[config.mk]
export PLATFORM = ihp-sg13g2
export DESIGN_NAME = alu_share_arbiter
export DESIGN_NICKNAME = d
export VERILOG_FILES = /design/src/rtl/alu_share_arbiter.sv
export SDC_FILE = /design/constraint.sdc
export NUM_CORES = 1
export LEC_CHECK = 0
export BUFFER_PORTS_ARGS = -buffer_cell sg13g2_buf_2
export CAP_MARGIN = 20
export CORE_ASPECT_RATIO = 1.75
export CORE_MARGIN = 25
export CORE_UTILIZATION = 41
export DETAILED_ROUTE_END_ITERATION = 6
export GPL_ROUTABILITY_DRIVEN = 0
export PLACE_DENSITY = 0.87
export SYNTH_ARGS = -nofsm -noshare
export SYNTH_HDL_FRONTEND = slang
export SYNTH_SLANG_ARGS = --single-unit
export TNS_END_PERCENT = 100
[constraint.sdc]
create_clock -name clk -period 1 [get_ports clk]
set_input_delay 0.1 -clock clk [delete_from_list [all_inputs] [get_ports clk]]
set_output_delay 0.1 -clock clk [all_outputs]
set_load 0.01 [all_outputs]
[src/rtl/alu_share_arbiter.sv]
// alu_share_arbiter
//   Shares the single execute-stage ALU between two requesters (slot 0 = main
//   pipeline, slot 1 = auxiliary issue path). Requests are granted round-robin,
//   the granted slot's fields drive the combinational ALU, and the ALU outputs
//   are captured in a one-entry response buffer with valid/ready handshake.
//   The MTC0 pass/done code of accepted ops halts issue (DONE) or raises a
//   sticky failure flag (FAIL).
// Ports:
//   clk, rst_n                 clock, asynchronous active-low reset
//   req_valid / req_ready      per-slot request handshake (req_ready one-hot or zero)
//   reqN_alu_ctl/op1/op2/id    per-slot operation fields
//   alu_valid/ctl/op1/op2/id   drive to the ALU input
//   alu_result/branch_taken/pass_code  combinational ALU outputs
//   rsp_valid / rsp_ready      response buffer handshake
//   rsp_slot/result/branch_taken/id    buffered response contents
//   halted, fail_seen          sticky status flags
module alu_share_arbiter #(
    parameter int unsigned ALUCTL_W = 5,
    parameter int unsigned DATA_W   = 32,
    parameter int unsigned ID_W     = 20,
    parameter int unsigned CODE_W   = 2,
    parameter logic [CODE_W-1:0] MTC0_FAIL = 2'd2,
    parameter logic [CODE_W-1:0] MTC0_DONE = 2'd3
) (
    input  logic                clk,
    input  logic                rst_n,
    input  logic [1:0]          req_valid,
    output logic [1:0]          req_ready,
    input  logic [ALUCTL_W-1:0] req0_alu_ctl,
    input  logic [DATA_W-1:0]   req0_op1,
    input  logic [DATA_W-1:0]   req0_op2,
    input  logic [ID_W-1:0]     req0_id,
    input  logic [ALUCTL_W-1:0] req1_alu_ctl,
    input  logic [DATA_W-1:0]   req1_op1,
    input  logic [DATA_W-1:0]   req1_op2,
    input  logic [ID_W-1:0]     req1_id,
    output logic                alu_valid,
    output logic [ALUCTL_W-1:0] alu_ctl,
    output logic [DATA_W-1:0]   alu_op1,
    output logic [DATA_W-1:0]   alu_op2,
    output logic [ID_W-1:0]     alu_id,
    input  logic [DATA_W-1:0]   alu_result,
    input  logic                alu_branch_taken,
    input  logic [CODE_W-1:0]   alu_pass_code,
    output logic                rsp_valid,
    input  logic                rsp_ready,
    output logic                rsp_slot,
    output logic [DATA_W-1:0]   rsp_result,
    output logic                rsp_branch_taken,
    output logic [ID_W-1:0]     rsp_id,
    output logic                halted,
    output logic                fail_seen
);

    typedef enum logic [0:0] {
        ST_RUN  = 1'b0,
        ST_HALT = 1'b1
    } state_e;

    state_e              state_q, state_d;
    logic                rr_ptr_q, rr_ptr_d;
    logic                rsp_valid_q, rsp_valid_d;
    logic                rsp_slot_q, rsp_slot_d;
    logic [DATA_W-1:0]   rsp_result_q, rsp_result_d;
    logic                rsp_branch_q, rsp_branch_d;
    logic [ID_W-1:0]     rsp_id_q, rsp_id_d;
    logic                halted_q, halted_d;
    logic                fail_seen_q, fail_seen_d;

    logic                grant_vld_s;
    logic                grant_slot_s;
    logic                can_issue_s;
    logic                accept_s;

    // Round-robin grant: a lone requester wins outright, a contest goes to rr_ptr.
    always_comb begin
        grant_vld_s  = 1'b0;
        grant_slot_s = 1'b0;
        case (req_valid)
            2'b01: begin
                grant_vld_s  = 1'b1;
                grant_slot_s = 1'b0;
            end
            2'b10: begin
                grant_vld_s  = 1'b1;
                grant_slot_s = 1'b1;
            end
            2'b11: begin
                grant_vld_s  = 1'b1;
                grant_slot_s = rr_ptr_q;
            end
            default: begin
                grant_vld_s  = 1'b0;
                grant_slot_s = 1'b0;
            end
        endcase
    end

    // Issue is possible in RUN when the buffer is empty or drains this cycle,
    // which lets a drain and a new accept overlap for one op per cycle.
    always_comb begin
        can_issue_s = (state_q == ST_RUN) && (!rsp_valid_q || rsp_ready);
        accept_s    = grant_vld_s && can_issue_s;
    end

    // Handshake and ALU drive; the ALU sees a NOP with zero fields unless an op issues.
    always_comb begin
        req_ready = 2'b00;
        alu_valid = 1'b0;
        alu_ctl   = '0;
        alu_op1   = '0;
        alu_op2   = '0;
        alu_id    = '0;
        if (accept_s) begin
            alu_valid = 1'b1;
            if (grant_slot_s) begin
                req_ready = 2'b10;
                alu_ctl   = req1_alu_ctl;
                alu_op1   = req1_op1;
                alu_op2   = req1_op2;
                alu_id    = req1_id;
            end else begin
                req_ready = 2'b01;
                alu_ctl   = req0_alu_ctl;
                alu_op1   = req0_op1;
                alu_op2   = req0_op2;
                alu_id    = req0_id;
            end
        end else begin
            req_ready = 2'b00;
        end
    end

    // Next state: load buffer and steer pointer on accept, otherwise drain or hold.
    always_comb begin
        state_d      = state_q;
        rr_ptr_d     = rr_ptr_q;
        rsp_valid_d  = rsp_valid_q;
        rsp_slot_d   = rsp_slot_q;
        rsp_result_d = rsp_result_q;
        rsp_branch_d = rsp_branch_q;
        rsp_id_d     = rsp_id_q;
        halted_d     = halted_q;
        fail_seen_d  = fail_seen_q;
        if (accept_s) begin
            rsp_valid_d  = 1'b1;
            rsp_slot_d   = grant_slot_s;
            rsp_result_d = alu_result;
            rsp_branch_d = alu_branch_taken;
            rsp_id_d     = alu_id;
            rr_ptr_d     = ~grant_slot_s;
            if (alu_pass_code == MTC0_DONE) begin
                state_d  = ST_HALT;
                halted_d = 1'b1;
            end else if (alu_pass_code == MTC0_FAIL) begin
                fail_seen_d = 1'b1;
            end else begin
                fail_seen_d = fail_seen_q;
            end
        end else if (rsp_valid_q && rsp_ready) begin
            rsp_valid_d = 1'b0;
        end else begin
            rsp_valid_d = rsp_valid_q;
        end
    end

    // State and response registers; everything clears on rst_n low.
    always_ff @(posedge clk or negedge rst_n) begin
        if (!rst_n) begin
            state_q      <= ST_RUN;
            rr_ptr_q     <= 1'b0;
            rsp_valid_q  <= 1'b0;
            rsp_slot_q   <= 1'b0;
            rsp_result_q <= '0;
            rsp_branch_q <= 1'b0;
            rsp_id_q     <= '0;
            halted_q     <= 1'b0;
            fail_seen_q  <= 1'b0;
        end else begin
            state_q      <= state_d;
            rr_ptr_q     <= rr_ptr_d;
            rsp_valid_q  <= rsp_valid_d;
            rsp_slot_q   <= rsp_slot_d;
            rsp_result_q <= rsp_result_d;
            rsp_branch_q <= rsp_branch_d;
            rsp_id_q     <= rsp_id_d;
            halted_q     <= halted_d;
            fail_seen_q  <= fail_seen_d;
        end
    end

    assign rsp_valid        = rsp_valid_q;
    assign rsp_slot         = rsp_slot_q;
    assign rsp_result       = rsp_result_q;
    assign rsp_branch_taken = rsp_branch_q;
    assign rsp_id           = rsp_id_q;
    assign halted           = halted_q;
    assign fail_seen        = fail_seen_q;

endmodule

# Word level (Yosys, flattened, before mapping)
# Cells that the tools add are included.
[word_totals]
reg_bits = 58
latchBits = 0
mem_bits_rw = 0
rom_bits = 0
in_bits = 218
output_inout_bits = 149
wordCells = 40
mem_count = 0
[op_classes]
n_addsub = 0
multipliers = 0
div_mod_pow = 0
order_cmp = 0
eq_ne = 5
n_shift = 0
muxes = 15
bitwise_logic = 3
n_reduce_logical = 9
[op_table]
columns = ["op", "count"]
rows = [
  ["$mux W32", 4],
  ["$mux W20", 2],
  ["$mux W5", 2],
  ["$eq A2 B2 Y1 const B", 4],
  ["$mux W1", 4],
  ["$mux W2", 2],
  ["$logic_and A1 B1 Y1", 3],
  ["$not A1 Y1", 3],
  ["$reduce_and A3 Y1", 1],
  ["$reduce_or A3 Y1", 1],
  ["$eq A2 B1 Y1 const B", 1],
  ["$pmux W1 S2", 1],
  ["$reduce_and A2 Y1", 1],
  ["$reduce_bool A2 Y1", 1],
  ["$logic_not A1 Y1", 1],
  ["$logic_or A1 B1 Y1", 1],
]

# Logic depth before layout (Yosys ltp)
# Gate-level depths: netlist of run 1.
[depth]
word_depth = 5
mapped_depth = 7

# Least setup slack after synthesis of run 1
# No wires, ideal clock.
[synth_path]
path_type = "flip-flop to flip-flop"
start = "register rsp_valid_q (netlist: rsp_valid)"
end = "register rsp_id_q[10] (netlist: rsp_id[10])"
t_arrival_ns = 0.757
required_ns = 0.862
path_slack_ns = 0.105
stages_incl_launch_ff = 7
path_buffers = 3
period_less_slack_ns = 0.895
cell_sequence = "dfrbpq_1 -> nand2b_1 -> and4_1 -> buf_2 -> buf_8 -> buf_4 -> a221oi_1"
[synth_between]
elab_chain_cells = 5
[synth_lines]
columns = ["element", "line_no", "rtl"]
rows = [
  ["from (decl)", "62", "logic rsp_valid_q, rsp_valid_d;"],
  ["from (signal assigned)", "182", "rsp_valid_q <= rsp_valid_d;"],
  ["$logic_not A1 Y1 *", "102", "can_issue_s = (state_q == ST_RUN) && (!rsp_valid_q || rsp_ready);"],
  ["$logic_or A1 B1 Y1 *", "102", ""],
  ["$logic_and A1 B1 Y1 *", "102", ""],
  ["$logic_and A1 B1 Y1 *", "103", "accept_s = grant_vld_s && can_issue_s;"],
  ["$mux W20", "114", "if (accept_s) begin"],
  ["to (signal assigned)", "186", "rsp_id_q <= rsp_id_d;"],
  ["to (decl)", "66", "logic [ID_W-1:0] rsp_id_q, rsp_id_d;"],
]
# Mark *: on every way between the ends. The rest lies on a longest branch, timed or not.
# A chain may end at the register's enable or synchronous reset.

# Final worst setup path of run 1
[layout_path]
start = "register rsp_valid_q (netlist: rsp_valid)"
end = "output port alu_ctl[4]"
[layout_between]
elab_chain_cells = 5
[layout_lines]
columns = ["element", "line_no", "rtl"]
rows = [
  ["$logic_not A1 Y1", "102", ""],
  ["$logic_or A1 B1 Y1", "102", ""],
  ["$logic_and A1 B1 Y1", "102", ""],
  ["$logic_and A1 B1 Y1", "103", ""],
  ["$mux W5", "114", ""],
  ["to (decl)", "38", "output logic [ALUCTL_W-1:0] alu_ctl,"],
]
# Every way passes these cells.

==> reports/summary.json, run 1 <==
{
  "outcome": {"value": "complete, but fails checks"},
  "violations": {"value": "fanout limit, setup timing"},
  "setup.worst_path.start_class": {"value": "flop"},
  "max_clock_freq": {"value": 633, "unit": "MHz"},
  "max_cap_violations": {"value": 0},
  "grt_util_metal3": {"value": 19.5, "unit": "%"},
  "fin_hold_ws": {"value": 0.00570, "unit": "ns"},
  "groute.usage.overall": {"value": 14.6, "unit": "%"},
  "final_antenna_net_count": {"value": 0},
  "hold_class": {"value": "in -> reg"},
  "worst_endpoint_data_arrival_time": {"value": 1.48, "unit": "ns"},
  "antenna_found_initial": {"value": 0},
  "grt_overflow_total": {"value": 0},
  "tritoncts.num_buffers": {"value": 17},
  "cts.sinks": {"value": 58},
  "grt_use_metal4": {"value": 2.40, "unit": "%"},
  "synth_largest_type_area_fraction": {"value": 43.0, "unit": "%"},
  "largest_driver_fanout_on_the_critical_path": {"value": 5},
  "cts.root.buffer_cell": {"value": "sg13g2_buf_8"},
  "synth_area_leader_cell": {"value": "sg13g2_dfrbpq_1"},
  "worst_pin_slew": {"value": 0.262, "unit": "ns"},
  "place.port_buffers": {"value": 366},
  "synth-seq-area-share": {"value": 43.0, "unit": "%"},
  "cts_max_level": {"value": 4},
  "drt_pre_antenna_iters": {"value": 4},
  "core_region_area": {"value": 0.0158, "unit": "mm²"},
  "dieHeight": {"value": 218, "unit": "µm"},
  "post-route-period-util": {"value": 158, "unit": "%"},
  "most_frequent_cells_in_the_layout": {"value": "sg13g2_buf_2, sg13g2_inv_1, sg13g2_o21ai_1"},
  "post_synth_instance_area": {"value": 0.00660, "unit": "mm²"},
  "grt_pass1_wl": {"value": 48000, "unit": "µm"},
  "routedWlPerCell": {"value": 38.1, "unit": "µm"},
  "layout-drive-gt1-share": {"value": 50.9, "unit": "%"},
  "max_fanout_violation_count": {"value": 1},
  "syn-num-nets": {"value": 687},
  "clock-skew-final": {"value": 0.00600, "unit": "ns"},
  "rsz0062_at_grt": {"value": "yes"},
  "start_util": {"value": 41.8, "unit": "%"},
  "grt_max_degree": {"value": 17},
  "cts_buffer_depth": {"value": 2},
  "via_count_of_the_first_global_routing_pass": {"value": 5361},
  "final_critical_path_setup_slack": {"value": -0.580, "unit": "ns"},
  "timing_worst_setup_path_type": {"value": "reg -> out"},
  "area_growth_synth_to_finish": {"value": 106, "unit": "%"},
  "drtIter0Drc": {"value": 524},
  "clk_latency": {"value": 0.29, "unit": "ns"},
  "detail_route.drc_violations": {"value": 0},
  "n_tap_cell": {"value": 0},
  "setup.worst_path.end_class": {"value": "output port"},
  "place_hpwl": {"value": 24600, "unit": "µm"},
  "report.final.hold_viol_count": {"value": 0},
  "num_antenna_cells": {"value": 0},
  "vias_per_cell": {"value": 5.97},
  "power_density_of_the_placed_cells": {"value": 549, "unit": "mW/mm²"},
  "final_common_cell": {"value": "sg13g2_buf_2"},
  "worst_setup_hold_path_clk_slew": {"value": 0.03, "unit": "ns"},
  "tritoncts": {"value": "built"},
  "report.final.slew_viol_count": {"value": 0},
  "netlist_top_cells_area": {"value": "sg13g2_dfrbpq_1, sg13g2_o21ai_1, sg13g2_nand2_1, sg13g2_inv_1, sg13g2_mux2_1"},
  "final-setup-viol-count": {"value": 150},
  "post_synth.cell_area_avg": {"value": 14.1, "unit": "µm²"},
  "via_count": {"value": 5918},
  "rows": {"value": 44},
  "cellLeakagePower": {"value": 0.333, "unit": "µW"},
  "floorplan.die_area": {"value": 0.0318, "unit": "mm²"},
  "groute.layer.metal2.usage": {"value": 39.1, "unit": "%"},
  "final.setup.tns": {"value": -58.38, "unit": "ns"},
  "synth-warning-count": {"value": 1},
  "vdd_ir_drop_max": {"value": 0.00895, "unit": "V"},
  "boundaryPins": {"value": 367},
  "final_net_count": {"value": 1206},
  "layout.filler_cells": {"value": 473},
  "layer_carrying_the_most_global_route_usage": {"value": "Metal2"},
  "routed_wirelength": {"value": 37800, "unit": "µm"},
  "layout_min_cycle_time": {"value": 1.58, "unit": "ns"},
  "max_slew_margin": {"value": 89.5, "unit": "%"},
  "die_width": {"value": 146, "unit": "µm"},
  "cp_data_required_time": {"value": 0.90, "unit": "ns"},
  "postSynthCellCount": {"value": 469},
  "synth.ff_latch_count": {"value": 58},
  "yosys.cell_types.count": {"value": 18}
}
## cells in the mapped netlist
master / n
sg13g2_a221oi_1: 20
sg13g2_inv_1: 113
sg13g2_nand3_1: 1
sg13g2_nor3_2: 1
sg13g2_buf_2: 7
sg13g2_nand4_1: 1
sg13g2_nor2_1: 21
sg13g2_buf_8: 10
sg13g2_buf_1: 1
sg13g2_buf_4: 14
sg13g2_nand2_1: 91
sg13g2_and4_1: 1
sg13g2_nor2b_1: 2
sg13g2_mux2_1: 33
sg13g2_o21ai_1: 92
sg13g2_a21o_1: 1
sg13g2_dfrbpq_1: 58
sg13g2_nand2b_1: 2
## worst paths after layout
check | startpoint | endpoint | slack (ns) | cells after the start
hold reg to reg | fail_seen$_DFFE_PN0P_ | fail_seen$_DFFE_PN0P_ | 0.30 | 1
hold / removal | alu_result[11] | rsp_result[11]$_DFFE_PN0P_ | 0.006 | 2
setup / recovery | rsp_valid$_DFFE_PN0P_ | alu_ctl[4] | -0.58 | 9
min in group asynchronous | rst_n | rsp_result[28]$_DFFE_PN0P_ | 0.21 | 2
max in group asynchronous | rst_n | rsp_result[0]$_DFFE_PN0P_ | 0.55 | 3
setup reg to reg | rsp_valid$_DFFE_PN0P_ | rsp_valid$_DFFE_PN0P_ | -0.55 | 17
## metrics by stage
step / std cells / total power [µW] / utilization (%) / worst slack, ns / instance area, µm²
after detailed placement: 888 / 3860 / 66.4 / -0.399 / 10500
after CTS: 978 / 7260 / 81.2 / -0.469 / 12800
after floorplan: 469 / 3380 / - / 0.105 / 6600
after global placement: 884 / 3830 / 66.2 / -0.0832 / 10500
after global routing: 992 / 7590 / 85.9 / -0.631 / 13600
final: 992 / 7450 / 85.9 / -0.580 / 13600
## critical path, stage by stage, from the launching register on
cell and delay [ns]:
sg13g2_dfrbpq_1 0.19, sg13g2_nand2b_1 0.09, sg13g2_buf_1 0.11, sg13g2_nand4_1 0.17, sg13g2_buf_4 0.14, sg13g2_buf_16 0.08, sg13g2_buf_1 0.08, sg13g2_buf_8 0.08
sg13g2_o21ai_1 0.12, sg13g2_buf_2 0.12
## where the power goes
part | switching (µW) | total, µW | internal (µW)
combinational | 348 | 791 | 443
clock | 1010 | 3420 | 2410
sequential | 55.3 | 3240 | 3180
## kinds of logic (layout without fill, tap and decap cells)
logic type             after synthesis  in the layout  share of synthesized area [%]
and+or+nand+nor                    120            120                           13.6
muxes                               33             33                           9.07
DFF                                 58             58                           43.0
buffers and inverters              145            668                           17.0
AOI/OAI and AO/OA                  113            113                           17.2
## sequential cells by signal, indices dropped and copies added, names as in the netlist
| register | cells |
|---|---|
| fail_seen | 1 |
| rsp_slot | 1 |
| rsp_branch_taken | 1 |
| halted | 1 |
| rr_ptr_q | 1 |
| rsp_valid | 1 |
| rsp_id | 20 |
| rsp_result | 32 |
## cell type report
class / instances / area [µm²] / share of cell area [%]
Clock buffer: 17 / 749 / 5.52
Inverter: 113 / 633 / 4.67
Sequential cell: 58 / 2840 / 20.9
Multi-Input combinational cell: 266 / 2780 / 20.5
Clock inverter: 6 / 32.7 / 0.241
Timing Repair Buffer: 532 / 6540 / 48.1
## repair_timing
action,in CTS,in global routing
gates resized for setup,79,78
endpoints found under the setup margin,138,146
setup buffers,31,16
hold endpoints to repair,35,4
hold buffers,39,4
pin swaps,14,46
## metal layers
| metal | routed length, µm | vias up |
|---|---|---|
| Metal1 | - | 2580 |
| Metal2 | 19200 | 2896 |
| Metal3 | 14600 | 434 |
| Metal4 | 3940 | 8 |
| Metal5 | 49 | - |
No activity file was read; power rests on OpenSTA's default activity.
==> run 2: changes to the inputs <==
--- a/config.mk
+++ b/config.mk
@@ -5,14 +5,15 @@
 export SDC_FILE = /design/constraint.sdc
 export NUM_CORES = 1
 export LEC_CHECK = 0
+export ABC_AREA = 1
 export BUFFER_PORTS_ARGS = -buffer_cell sg13g2_buf_2
 export CAP_MARGIN = 20
 export CORE_ASPECT_RATIO = 1.75
 export CORE_MARGIN = 25
-export CORE_UTILIZATION = 41
+export CORE_UTILIZATION = 39
 export DETAILED_ROUTE_END_ITERATION = 6
 export GPL_ROUTABILITY_DRIVEN = 0
-export PLACE_DENSITY = 0.87
+export PLACE_DENSITY = 0.85
 export SYNTH_ARGS = -nofsm -noshare
 export SYNTH_HDL_FRONTEND = slang
 export SYNTH_SLANG_ARGS = --single-unit
==> run 2 against run 1 <==
The run still ends with fanout limit, setup timing unresolved; clock skew is 0.0016 ns lower; core utilization is 11 points higher; final cell count is 1.9% lower; power is 120% higher; sequential power is 63% higher; worst setup slack worse by 0.075 ns; clock power is 4% higher; critical endpoint is now alu_id[7]; highest routed layer unchanged.
==> reports/summary.json, run 2 <==
{
  "outcome": {"value": "complete, but fails checks"},
  "violations": {"value": "fanout limit, setup timing"},
  "synth.ff_latch_count": {"value": 58, "change": "unchanged"},
  "yosys.cell_types.count": {"value": 13, "change": "-5"},
  "layout-drive-gt1-share": {"value": 66.8, "unit": "%", "change": "+16 points"},
  "report.final.slew_viol_count": {"value": 0, "change": "unchanged"},
  "layout.filler_cells": {"value": 169, "change": "-64%"},
  "detail_route.drc_violations": {"value": 0, "change": "unchanged"},
  "antenna_found_initial": {"value": 0, "change": "unchanged"},
  "vdd_ir_drop_max": {"value": 0.0179, "unit": "V", "change": "+100%"},
  "clk_latency": {"value": 0.30, "unit": "ns", "change": "about the same"},
  "path_cells": {"value": "inv_4, nor2_2, nor3_2, buf_2, buf_8, buf_16, buf_16, nand3_1, nand2_1, buf_2"},
  "clock-skew-final": {"value": 0.00435, "unit": "ns", "change": "-0.00164 ns"},
  "place_area": {"value": 0.0103, "unit": "mm²", "change": "-2.1%"},
  "drt_pre_antenna_iters": {"value": 5, "change": "+1"},
  "core_region_area": {"value": 0.0154, "unit": "mm²", "change": "-2.8%"},
  "die_width": {"value": 145, "unit": "µm", "change": "-0.48%"},
  "place.port_buffers": {"value": 366, "change": "unchanged"},
  "post_synth.cell_area_avg": {"value": 13.8, "unit": "µm²", "change": "-1.7%"},
  "largest_driver_fanout_on_the_critical_path": {"value": 8, "change": "+3"},
  "largest_register_ffs": {"value": 32, "change": "unchanged"},
  "groute.usage.overall": {"value": 17.4, "unit": "%", "change": "+2.8 points"},
  "dieHeight": {"value": 217, "unit": "µm", "change": "-0.56%"},
  "setup.worst_path.start_class": {"value": "flop"},
  "post_synth_instance_area": {"value": 0.00619, "unit": "mm²", "change": "-6.3%"},
  "drtIter0Drc": {"value": 937, "change": "+79%"},
  "cts.sinks": {"value": 58, "change": "unchanged"},
  "area_growth_synth_to_finish": {"value": 141, "unit": "%"},
  "synthMostInstantiatedCell": {"value": "sg13g2_nand2_1"},
  "synth-warning-count": {"value": 1, "change": "unchanged"},
  "fin_total_pwr": {"value": 16200, "unit": "µW", "change": "+120%"},
  "most_frequent_cells_in_the_layout": {"value": "sg13g2_buf_2, sg13g2_nand2_2, sg13g2_buf_8"},
  "setup.worst_path.end_class": {"value": "output port"},
  "start_util": {"value": 40.3, "unit": "%", "change": "-1.5 points"},
  "min-delay-start": {"value": "alu_result[16]"},
  "max_cap_violations": {"value": 0, "change": "unchanged"},
  "final_common_cell": {"value": "sg13g2_buf_2"},
  "boundaryPins": {"value": 367, "change": "unchanged"},
  "synth_largest_type_area_fraction": {"value": 45.9, "unit": "%", "change": "+2.9 points"},
  "max_slew_margin": {"value": 88.5, "unit": "%", "change": "-1.0 points"},
  "worst_stage_delay_on_the_critical_path": {"value": 0.20, "unit": "ns", "change": "about the same"},
  "critical_path.startpoint": {"value": "rsp_valid$_DFFE_PN0P_"},
  "via_count_of_the_first_global_routing_pass": {"value": 5931, "change": "+11%"},
  "grt_overflow_total": {"value": 0, "change": "unchanged"},
  "cts.root.buffer_cell": {"value": "sg13g2_buf_8"},
  "num_antenna_cells": {"value": 0, "change": "unchanged"},
  "timing_worst_setup_path_type": {"value": "reg -> out"},
  "post-route-period-util": {"value": 165, "unit": "%", "change": "+7.5 points"},
  "postSynth.topFlopCell": {"value": "sg13g2_dfrbpq_1"},
  "routed_wirelength": {"value": 51700, "unit": "µm", "change": "+37%"},
  "max_fanout_violation_count": {"value": 1, "change": "unchanged"},
  "final-setup-viol-count": {"value": 149, "change": "-0.67%"},
  "finalCoreUtilization": {"value": 97.1, "unit": "%", "change": "+11 points"},
  "cp_data_required_time": {"value": 0.90, "unit": "ns", "change": "about the same"},
  "layout_min_cycle_time": {"value": 1.65, "unit": "ns", "change": "+0.0747 ns"},
  "grt_pass1_wl": {"value": 56800, "unit": "µm", "change": "+18%"},
  "floorplan.die_area": {"value": 0.0315, "unit": "mm²", "change": "-1.0%"},
  "tritoncts.num_buffers": {"value": 17, "change": "unchanged"},
  "finalInstanceArea": {"value": 0.0149, "unit": "mm²", "change": "+9.9%"},
  "synth_area_leader_cell": {"value": "sg13g2_dfrbpq_1"},
  "grt_max_degree": {"value": 17, "change": "unchanged"},
  "cts_max_level": {"value": 4, "change": "unchanged"},
  "cts_buffer_depth": {"value": 2, "change": "unchanged"},
  "cellLeakagePower": {"value": 0.315, "unit": "µW", "change": "-5.5%"},
  "cpMaxStageDelayCell": {"value": "sg13g2_dfrbpq_2"},
  "yosys-top-cells-count": {"value": "sg13g2_nand2_1, sg13g2_nand3_1, sg13g2_dfrbpq_1"},
  "worst_pin_slew": {"value": 0.288, "unit": "ns", "change": "+0.0259 ns"},
  "final_antenna_net_count": {"value": 0, "change": "unchanged"},
  "worst_endpoint_data_arrival_time": {"value": 1.55, "unit": "ns", "change": "+0.07 ns"},
  "rows": {"value": 43, "change": "-2.3%"},
  "place_hpwl": {"value": 25600, "unit": "µm", "change": "+4.0%"},
  "final_critical_path_setup_slack": {"value": -0.654, "unit": "ns", "change": "-0.0747 ns"},
  "syn-num-nets": {"value": 665, "change": "-3.2%"},
  "n_tap_cell": {"value": 0, "change": "unchanged"},
  "worst_setup_hold_path_clk_slew": {"value": 0.03, "unit": "ns", "change": "about the same"},
  "report.final.hold_viol_count": {"value": 0, "change": "unchanged"},
  "via_count": {"value": 6835, "change": "+15%"},
  "postSynthCellCount": {"value": 447, "change": "-4.7%"},
  "vias_per_cell": {"value": 7.02, "change": "+18%"},
  "max_clock_freq": {"value": 605, "unit": "MHz", "change": "-4.5%"},
  "worst_flop_to_flop_path_startpoint": {"value": "rsp_valid$_DFFE_PN0P_"},
  "final.setup.tns": {"value": -67.04, "unit": "ns", "change": "-8.66 ns"},
  "synth-seq-area-share": {"value": 45.9, "unit": "%", "change": "+2.9 points"},
  "rsz0062_at_grt": {"value": "yes"},
  "final_net_count": {"value": 1187, "change": "-1.6%"},
  "hold_class": {"value": "in -> reg"},
  "power_density_of_the_placed_cells": {"value": 1090, "unit": "mW/mm²", "change": "+98%"},
  "netlist_top_cells_area": {"value": "sg13g2_dfrbpq_1, sg13g2_nand2_1, sg13g2_mux2_1, sg13g2_nand3_1, sg13g2_buf_2"},
  "tritoncts": {"value": "built"},
  "routedWlPerCell": {"value": 53.1, "unit": "µm", "change": "+40%"}
}
## run 2: cells by family (layout without fill, tap and decap cells)
kind of cell | Yosys count | count (layout) | share of synthesized area, %
AO/OA/AOI/OAI | 3 | 3 | 0.440
buffers and inverters | 36 | 562 | 4.69
flip-flops | 58 | 58 | 45.9
multiplexers | 33 | 33 | 9.67
AND/OR/NAND/NOR | 317 | 317 | 39.3
## run 2: final cells by class
| cell class | instances | area [µm²] | area share [%] |
|---|---|---|---|
| clock inverters | 6 | 32.7 | 0.219 |
| inverters | 6 | 41.7 | 0.280 |
| flip-flops and latches | 58 | 2840 | 19.1 |
| clock buffers | 17 | 749 | 5.02 |
| repair buffers | 533 | 7590 | 50.8 |
| multi-input cells | 353 | 3670 | 24.6 |
## run 2: power by group
part           switching [µW]  internal [µW]  total [µW]
Clock                    1150           2410        3560
Sequential                659           4630        5290
Combinational            3400           3990        7390
## run 2: repair_timing
item / CTS / global route
cloned: 0 / 0
setup endpoints to repair: 145 / 149
gates resized for setup: 218 / 193
hold buffers: 10 / 4
pin swaps: 56 / 43
endpoints found under the hold margin: 10 / 4
setup buffers: 63 / 49
## run 2: final timing paths
kind / to / slack [ns] / cells past startpoint
worst max register to register: fail_seen$_DFFE_PN0P_ / -0.43 / 13
worst min-delay path: rsp_result[16]$_DFFE_PN0P_ / 0.02 / 2
worst min register to register: rsp_result[7]$_DFFE_PN0P_ / 0.33 / 1
worst max-delay path: alu_id[7] / -0.65 / 10
min in group asynchronous: rsp_id[2]$_DFFE_PN0P_ / 0.05 / 1
max in group asynchronous: rsp_result[30]$_DFFE_PN0P_ / 0.49 / 3
## run 2: routing by layer
metal   vias up  global-route usage (%)  routed length (µm)
Metal2     3309                    39.4               20600
Metal3      909                    26.7               21600
Metal1     2534                       -                   -
Metal4       83                    4.52                8510
Metal5        -                   0.629                 968
## run 2: through the flow
stage | hold WS, ns | setup slack [ns] | std cells
finish | 0.0201 | -0.654 | 973
global route | -0.00748 | -0.685 | 973
CTS | 0.00154 | -0.430 | 967
detailed placement | 0.280 | -0.161 | 886
global placement | 0.278 | -0.121 | 886
floorplan | 0.197 | 0.0299 | 447
## run 2: critical path: cells and delay by family (launching register included)
kind / cells / cell delay [ns]
and+or+nand+nor: 4 / 0.49
buffers and inverters: 6 / 0.56
DFF: 1 / 0.20
==> run 3: changes to the inputs <==
--- a/config.mk
+++ b/config.mk
@@ -10,10 +10,10 @@
 export CAP_MARGIN = 20
 export CORE_ASPECT_RATIO = 1.75
 export CORE_MARGIN = 25
-export CORE_UTILIZATION = 39
+export CORE_UTILIZATION = 36
 export DETAILED_ROUTE_END_ITERATION = 6
 export GPL_ROUTABILITY_DRIVEN = 0
-export PLACE_DENSITY = 0.85
+export PLACE_DENSITY = 0.82
 export SYNTH_ARGS = -nofsm -noshare
 export SYNTH_HDL_FRONTEND = slang
 export SYNTH_SLANG_ARGS = --single-unit
==> constraint.sdc (replaced) <==
create_clock -name clk -period 1.5 [get_ports clk]
set_input_delay 0 -clock clk [delete_from_list [all_inputs] [get_ports clk]]
set_output_delay 0 -clock clk [all_outputs]
set_load 0.01 [all_outputs]
==> run 3 against run 2 <==
Die area increased by 5.9%; non-clock buffer count decreased by 28; the run still ends with fanout limit, setup timing unresolved; cell area decreased by 19%; worst setup slack improved by 0.64 ns; core utilization decreased by 25 points.
==> reports/summary.json, run 3 (same netlist as run 2, synthesis figures left out) <==
{
  "outcome": {"value": "complete, but fails checks"},
  "violations": {"value": "fanout limit, setup timing"},
  "final_antenna_net_count": {"value": 0, "change": "unchanged"},
  "power_report.internal_total": {"value": 6310, "unit": "µW", "change": "-43%"},
  "most_frequent_cells_in_the_layout": {"value": "sg13g2_buf_2, sg13g2_nand2_1, sg13g2_dlygate4sd3_1"},
  "post-route-period-util": {"value": 101, "unit": "%"},
  "timing.hold.worst_path_depth": {"value": 4, "change": "+2"},
  "max_fanout_violation_count": {"value": 1, "change": "unchanged"},
  "groute.usage.overall": {"value": 14.4, "unit": "%", "change": "-3.0 points"},
  "max_slew_margin": {"value": 88.0, "unit": "%", "change": "-0.54 points"},
  "min-delay-start": {"value": "req1_id[7]"},
  "placed_cells": {"value": 837, "change": "-5.5%"},
  "final_common_cell": {"value": "sg13g2_buf_2"},
  "area_growth_synth_to_finish": {"value": 95.1, "unit": "%"},
  "layout_min_cycle_time": {"value": 1.52, "unit": "ns"},
  "max_clock_freq": {"value": 660, "unit": "MHz"},
  "fin_total_pwr": {"value": 9120, "unit": "µW", "change": "-44%"},
  "largest_driver_fanout_on_the_critical_path": {"value": 8, "change": "unchanged"},
  "layout.filler_cells": {"value": 675, "change": "+300%"},
  "report.final.slew_viol_count": {"value": 0, "change": "unchanged"},
  "cts.root.buffer_cell": {"value": "sg13g2_buf_8"},
  "place.port_buffers": {"value": 366, "change": "unchanged"},
  "cts_max_level": {"value": 4, "change": "unchanged"},
  "grt_use_metal4": {"value": 2.91, "unit": "%", "change": "-1.6 points"},
  "layout-drive-gt1-share": {"value": 46.0, "unit": "%", "change": "-21 points"},
  "grt_max_degree": {"value": 17, "change": "unchanged"},
  "n_tap_cell": {"value": 0, "change": "unchanged"},
  "fin_hold_ws": {"value": 0.0555, "unit": "ns", "change": "+0.0355 ns"},
  "clock-skew-final": {"value": 0.00746, "unit": "ns", "change": "+0.00311 ns"},
  "antenna_found_initial": {"value": 0, "change": "unchanged"},
  "setup.worst_path.start_class": {"value": "flop"},
  "boundaryPins": {"value": 367, "change": "unchanged"},
  "hold_class": {"value": "in -> reg"},
  "grt_overflow_total": {"value": 0, "change": "unchanged"},
  "via_count_of_the_first_global_routing_pass": {"value": 5441, "change": "-8.3%"},
  "setup.worst_path.end_class": {"value": "output port"},
  "report.final.hold_viol_count": {"value": 0, "change": "unchanged"},
  "place_hpwl": {"value": 23700, "unit": "µm", "change": "-7.4%"},
  "timing_worst_setup_path_type": {"value": "reg -> out"},
  "final_net_count": {"value": 1159, "change": "-2.4%"},
  "routedWlPerCell": {"value": 41.6, "unit": "µm", "change": "-22%"},
  "power_density_of_the_placed_cells": {"value": 755, "unit": "mW/mm²", "change": "-31%"},
  "clkPwrFrac": {"value": 25.7, "unit": "%", "change": "+3.8 points"},
  "die_width": {"value": 149, "unit": "µm", "change": "+2.7%"},
  "drt_pre_antenna_iters": {"value": 4, "change": "-1"},
  "layout.cells.non_filler": {"value": 945, "change": "-2.9%"},
  "max_cap_violations": {"value": 0, "change": "unchanged"},
  "cts.sinks": {"value": 58, "change": "unchanged"},
  "dieHeight": {"value": 223, "unit": "µm", "change": "+3.1%"},
  "routed_wirelength": {"value": 39400, "unit": "µm", "change": "-24%"},
  "tritoncts.num_buffers": {"value": 17, "change": "unchanged"},
  "power_switching": {"value": 2810, "unit": "µW", "change": "-46%"},
  "core_region_area": {"value": 0.0167, "unit": "mm²", "change": "+8.9%"},
  "rows": {"value": 45, "change": "+4.7%"},
  "power_share_of_the_combinational_group": {"value": 36.4, "unit": "%", "change": "-9.1 points"},
  "start_util": {"value": 37.0, "unit": "%", "change": "-3.3 points"},
  "cellLeakagePower": {"value": 0.440, "unit": "µW", "change": "+40%"},
  "reg2reg_slack": {"value": 0.04, "unit": "ns", "change": "+0.47 ns"},
  "critical_path.startpoint": {"value": "rsp_valid$_DFFE_PN0P_"},
  "reg2regPathDepth": {"value": 10, "change": "-3"},
  "worstReg2RegEnd": {"value": "rsp_id[10]$_DFFE_PN0P_"},
  "groute.layer.metal2.usage": {"value": 33.2, "unit": "%", "change": "-6.2 points"},
  "vias_per_cell": {"value": 6.20, "change": "-12%"},
  "final_critical_path_setup_slack": {"value": -0.0161, "unit": "ns", "change": "+0.638 ns"},
  "cts_buffer_depth": {"value": 2, "change": "unchanged"},
  "via_count": {"value": 5862, "change": "-14%"},
  "num_antenna_cells": {"value": 0, "change": "unchanged"},
  "vdd_ir_drop_max": {"value": 0.00789, "unit": "V", "change": "-56%"},
  "cp_data_required_time": {"value": 1.50, "unit": "ns", "change": "+0.60 ns"},
  "worst_setup_hold_path_clk_slew": {"value": 0.03, "unit": "ns", "change": "about the same"},
  "drtIter0Drc": {"value": 515, "change": "-45%"},
  "largest_register_ffs": {"value": 32, "change": "unchanged"},
  "grt_pass1_wl": {"value": 50000, "unit": "µm", "change": "-12%"},
  "layer_carrying_the_most_global_route_usage": {"value": "Metal2"},
  "worst_flop_to_flop_path_startpoint": {"value": "rsp_valid$_DFFE_PN0P_"},
  "worst_pin_slew": {"value": 0.302, "unit": "ns", "change": "+0.0137 ns"},
  "floorplan.die_area": {"value": 0.0333, "unit": "mm²", "change": "+5.9%"},
  "grt_util_metal3": {"value": 22.8, "unit": "%", "change": "-4.0 points"},
  "final-setup-viol-count": {"value": 1, "change": "-99%"},
  "whs_endpoint": {"value": "rsp_id[7]$_DFFE_PN0P_"},
  "detail_route.drc_violations": {"value": 0, "change": "unchanged"},
  "p_sw_share": {"value": 30.8, "unit": "%", "change": "-1.3 points"},
  "worst_endpoint_data_arrival_time": {"value": 1.52, "unit": "ns", "change": "-0.03 ns"},
  "share_seq_of_total_power": {"value": 38.0, "unit": "%", "change": "+5.4 points"},
  "clk_latency": {"value": 0.29, "unit": "ns", "change": "about the same"},
  "tritoncts": {"value": "built"}
}
==> run 3: changes by cell type in the layout (fill, tap and decap cells not counted), sizes merged <==
cell,previous run,this run
buf,536,447
dlygate4sd3,14,75
==> run 3: worst max-delay path, stage by stage (launching register included) <==
cell	delay (ns)
sg13g2_dfrbpq_1	0.19
sg13g2_inv_2	0.04
sg13g2_nor2_2	0.04
sg13g2_nor3_2	0.12
sg13g2_buf_1	0.14
sg13g2_inv_4	0.06
sg13g2_nor2_2	0.10
sg13g2_buf_8	0.12
sg13g2_buf_4	0.12
sg13g2_nand2_1	0.11
sg13g2_nand2_1	0.09
sg13g2_buf_2	0.10
==> run 3: final cells by class <==
type                            count  area, µm²  area share [%]
Multi-Input combinational cell    353       3090            25.6
Clock inverter                      6       32.7           0.270
Inverter                            6       41.7           0.346
Clock buffer                       17        749            6.20
Timing Repair Buffer              505       5320            44.0
Sequential cell                    58       2840            23.5
==> run 3: power by group through the flow <==
stage               Combinational (µW)  Clock, µW  Sequential (µW)
global route                      3470       2390             3480
global placement                  2480          0             3310
CTS                               2880       2240             3340
detailed placement                2500          0             3330
floorplan                          977          0             3440
finish                            3320       2340             3460
==> run 3: repair_timing <==
action	in CTS	in global routing
setup buffers	0	10
hold endpoints to repair	57	0
endpoints found under the setup margin	7	100
gates cloned	0	0
pin swaps	0	10
hold buffers	77	0
gates resized for setup	4	78
==> run 3: how the worst max path moves through the flow <==
stage | end | slack (ns) | cells past startpoint
3_5_place_dp | rsp_id[16]$_DFFE_PN0P_ | 0.27 | 8
3_3_place_gp | rsp_result[10]$_DFFE_PN0P_ | 0.30 | 7
2_1_floorplan | rsp_result[0]$_DFFE_PN0P_ | 0.53 | 6
5_1_grt | alu_op1[23] | -0.07 | 11
4_1_cts | alu_op1[31] | 0.002 | 10
6_report | alu_op1[23] | -0.02 | 11
==> run 3: metal layers <==
layer | wire, µm | share of wire [%]
Metal5 | 243 | 0.62
Metal2 | 16100 | 41
Metal4 | 5290 | 13
Metal3 | 17700 | 45
==> run 3: through the flow <==
| step | area, µm² | utilization (%) | worst slack [ns] | setup TNS, ns |
|---|---|---|---|---|
| 2_1_floorplan | 6190 | - | 0.530 | 0 |
| 3_3_place_gp | 9650 | 57.7 | 0.301 | 0 |
| 3_5_place_dp | 9650 | 57.7 | 0.266 | 0 |
| 4_1_cts | 11700 | 69.9 | 0.00192 | 0 |
| 5_1_grt | 12100 | 72.2 | -0.0726 | -0.227 |
| 6_report | 12100 | 72.2 | -0.0161 | -0.0161 |
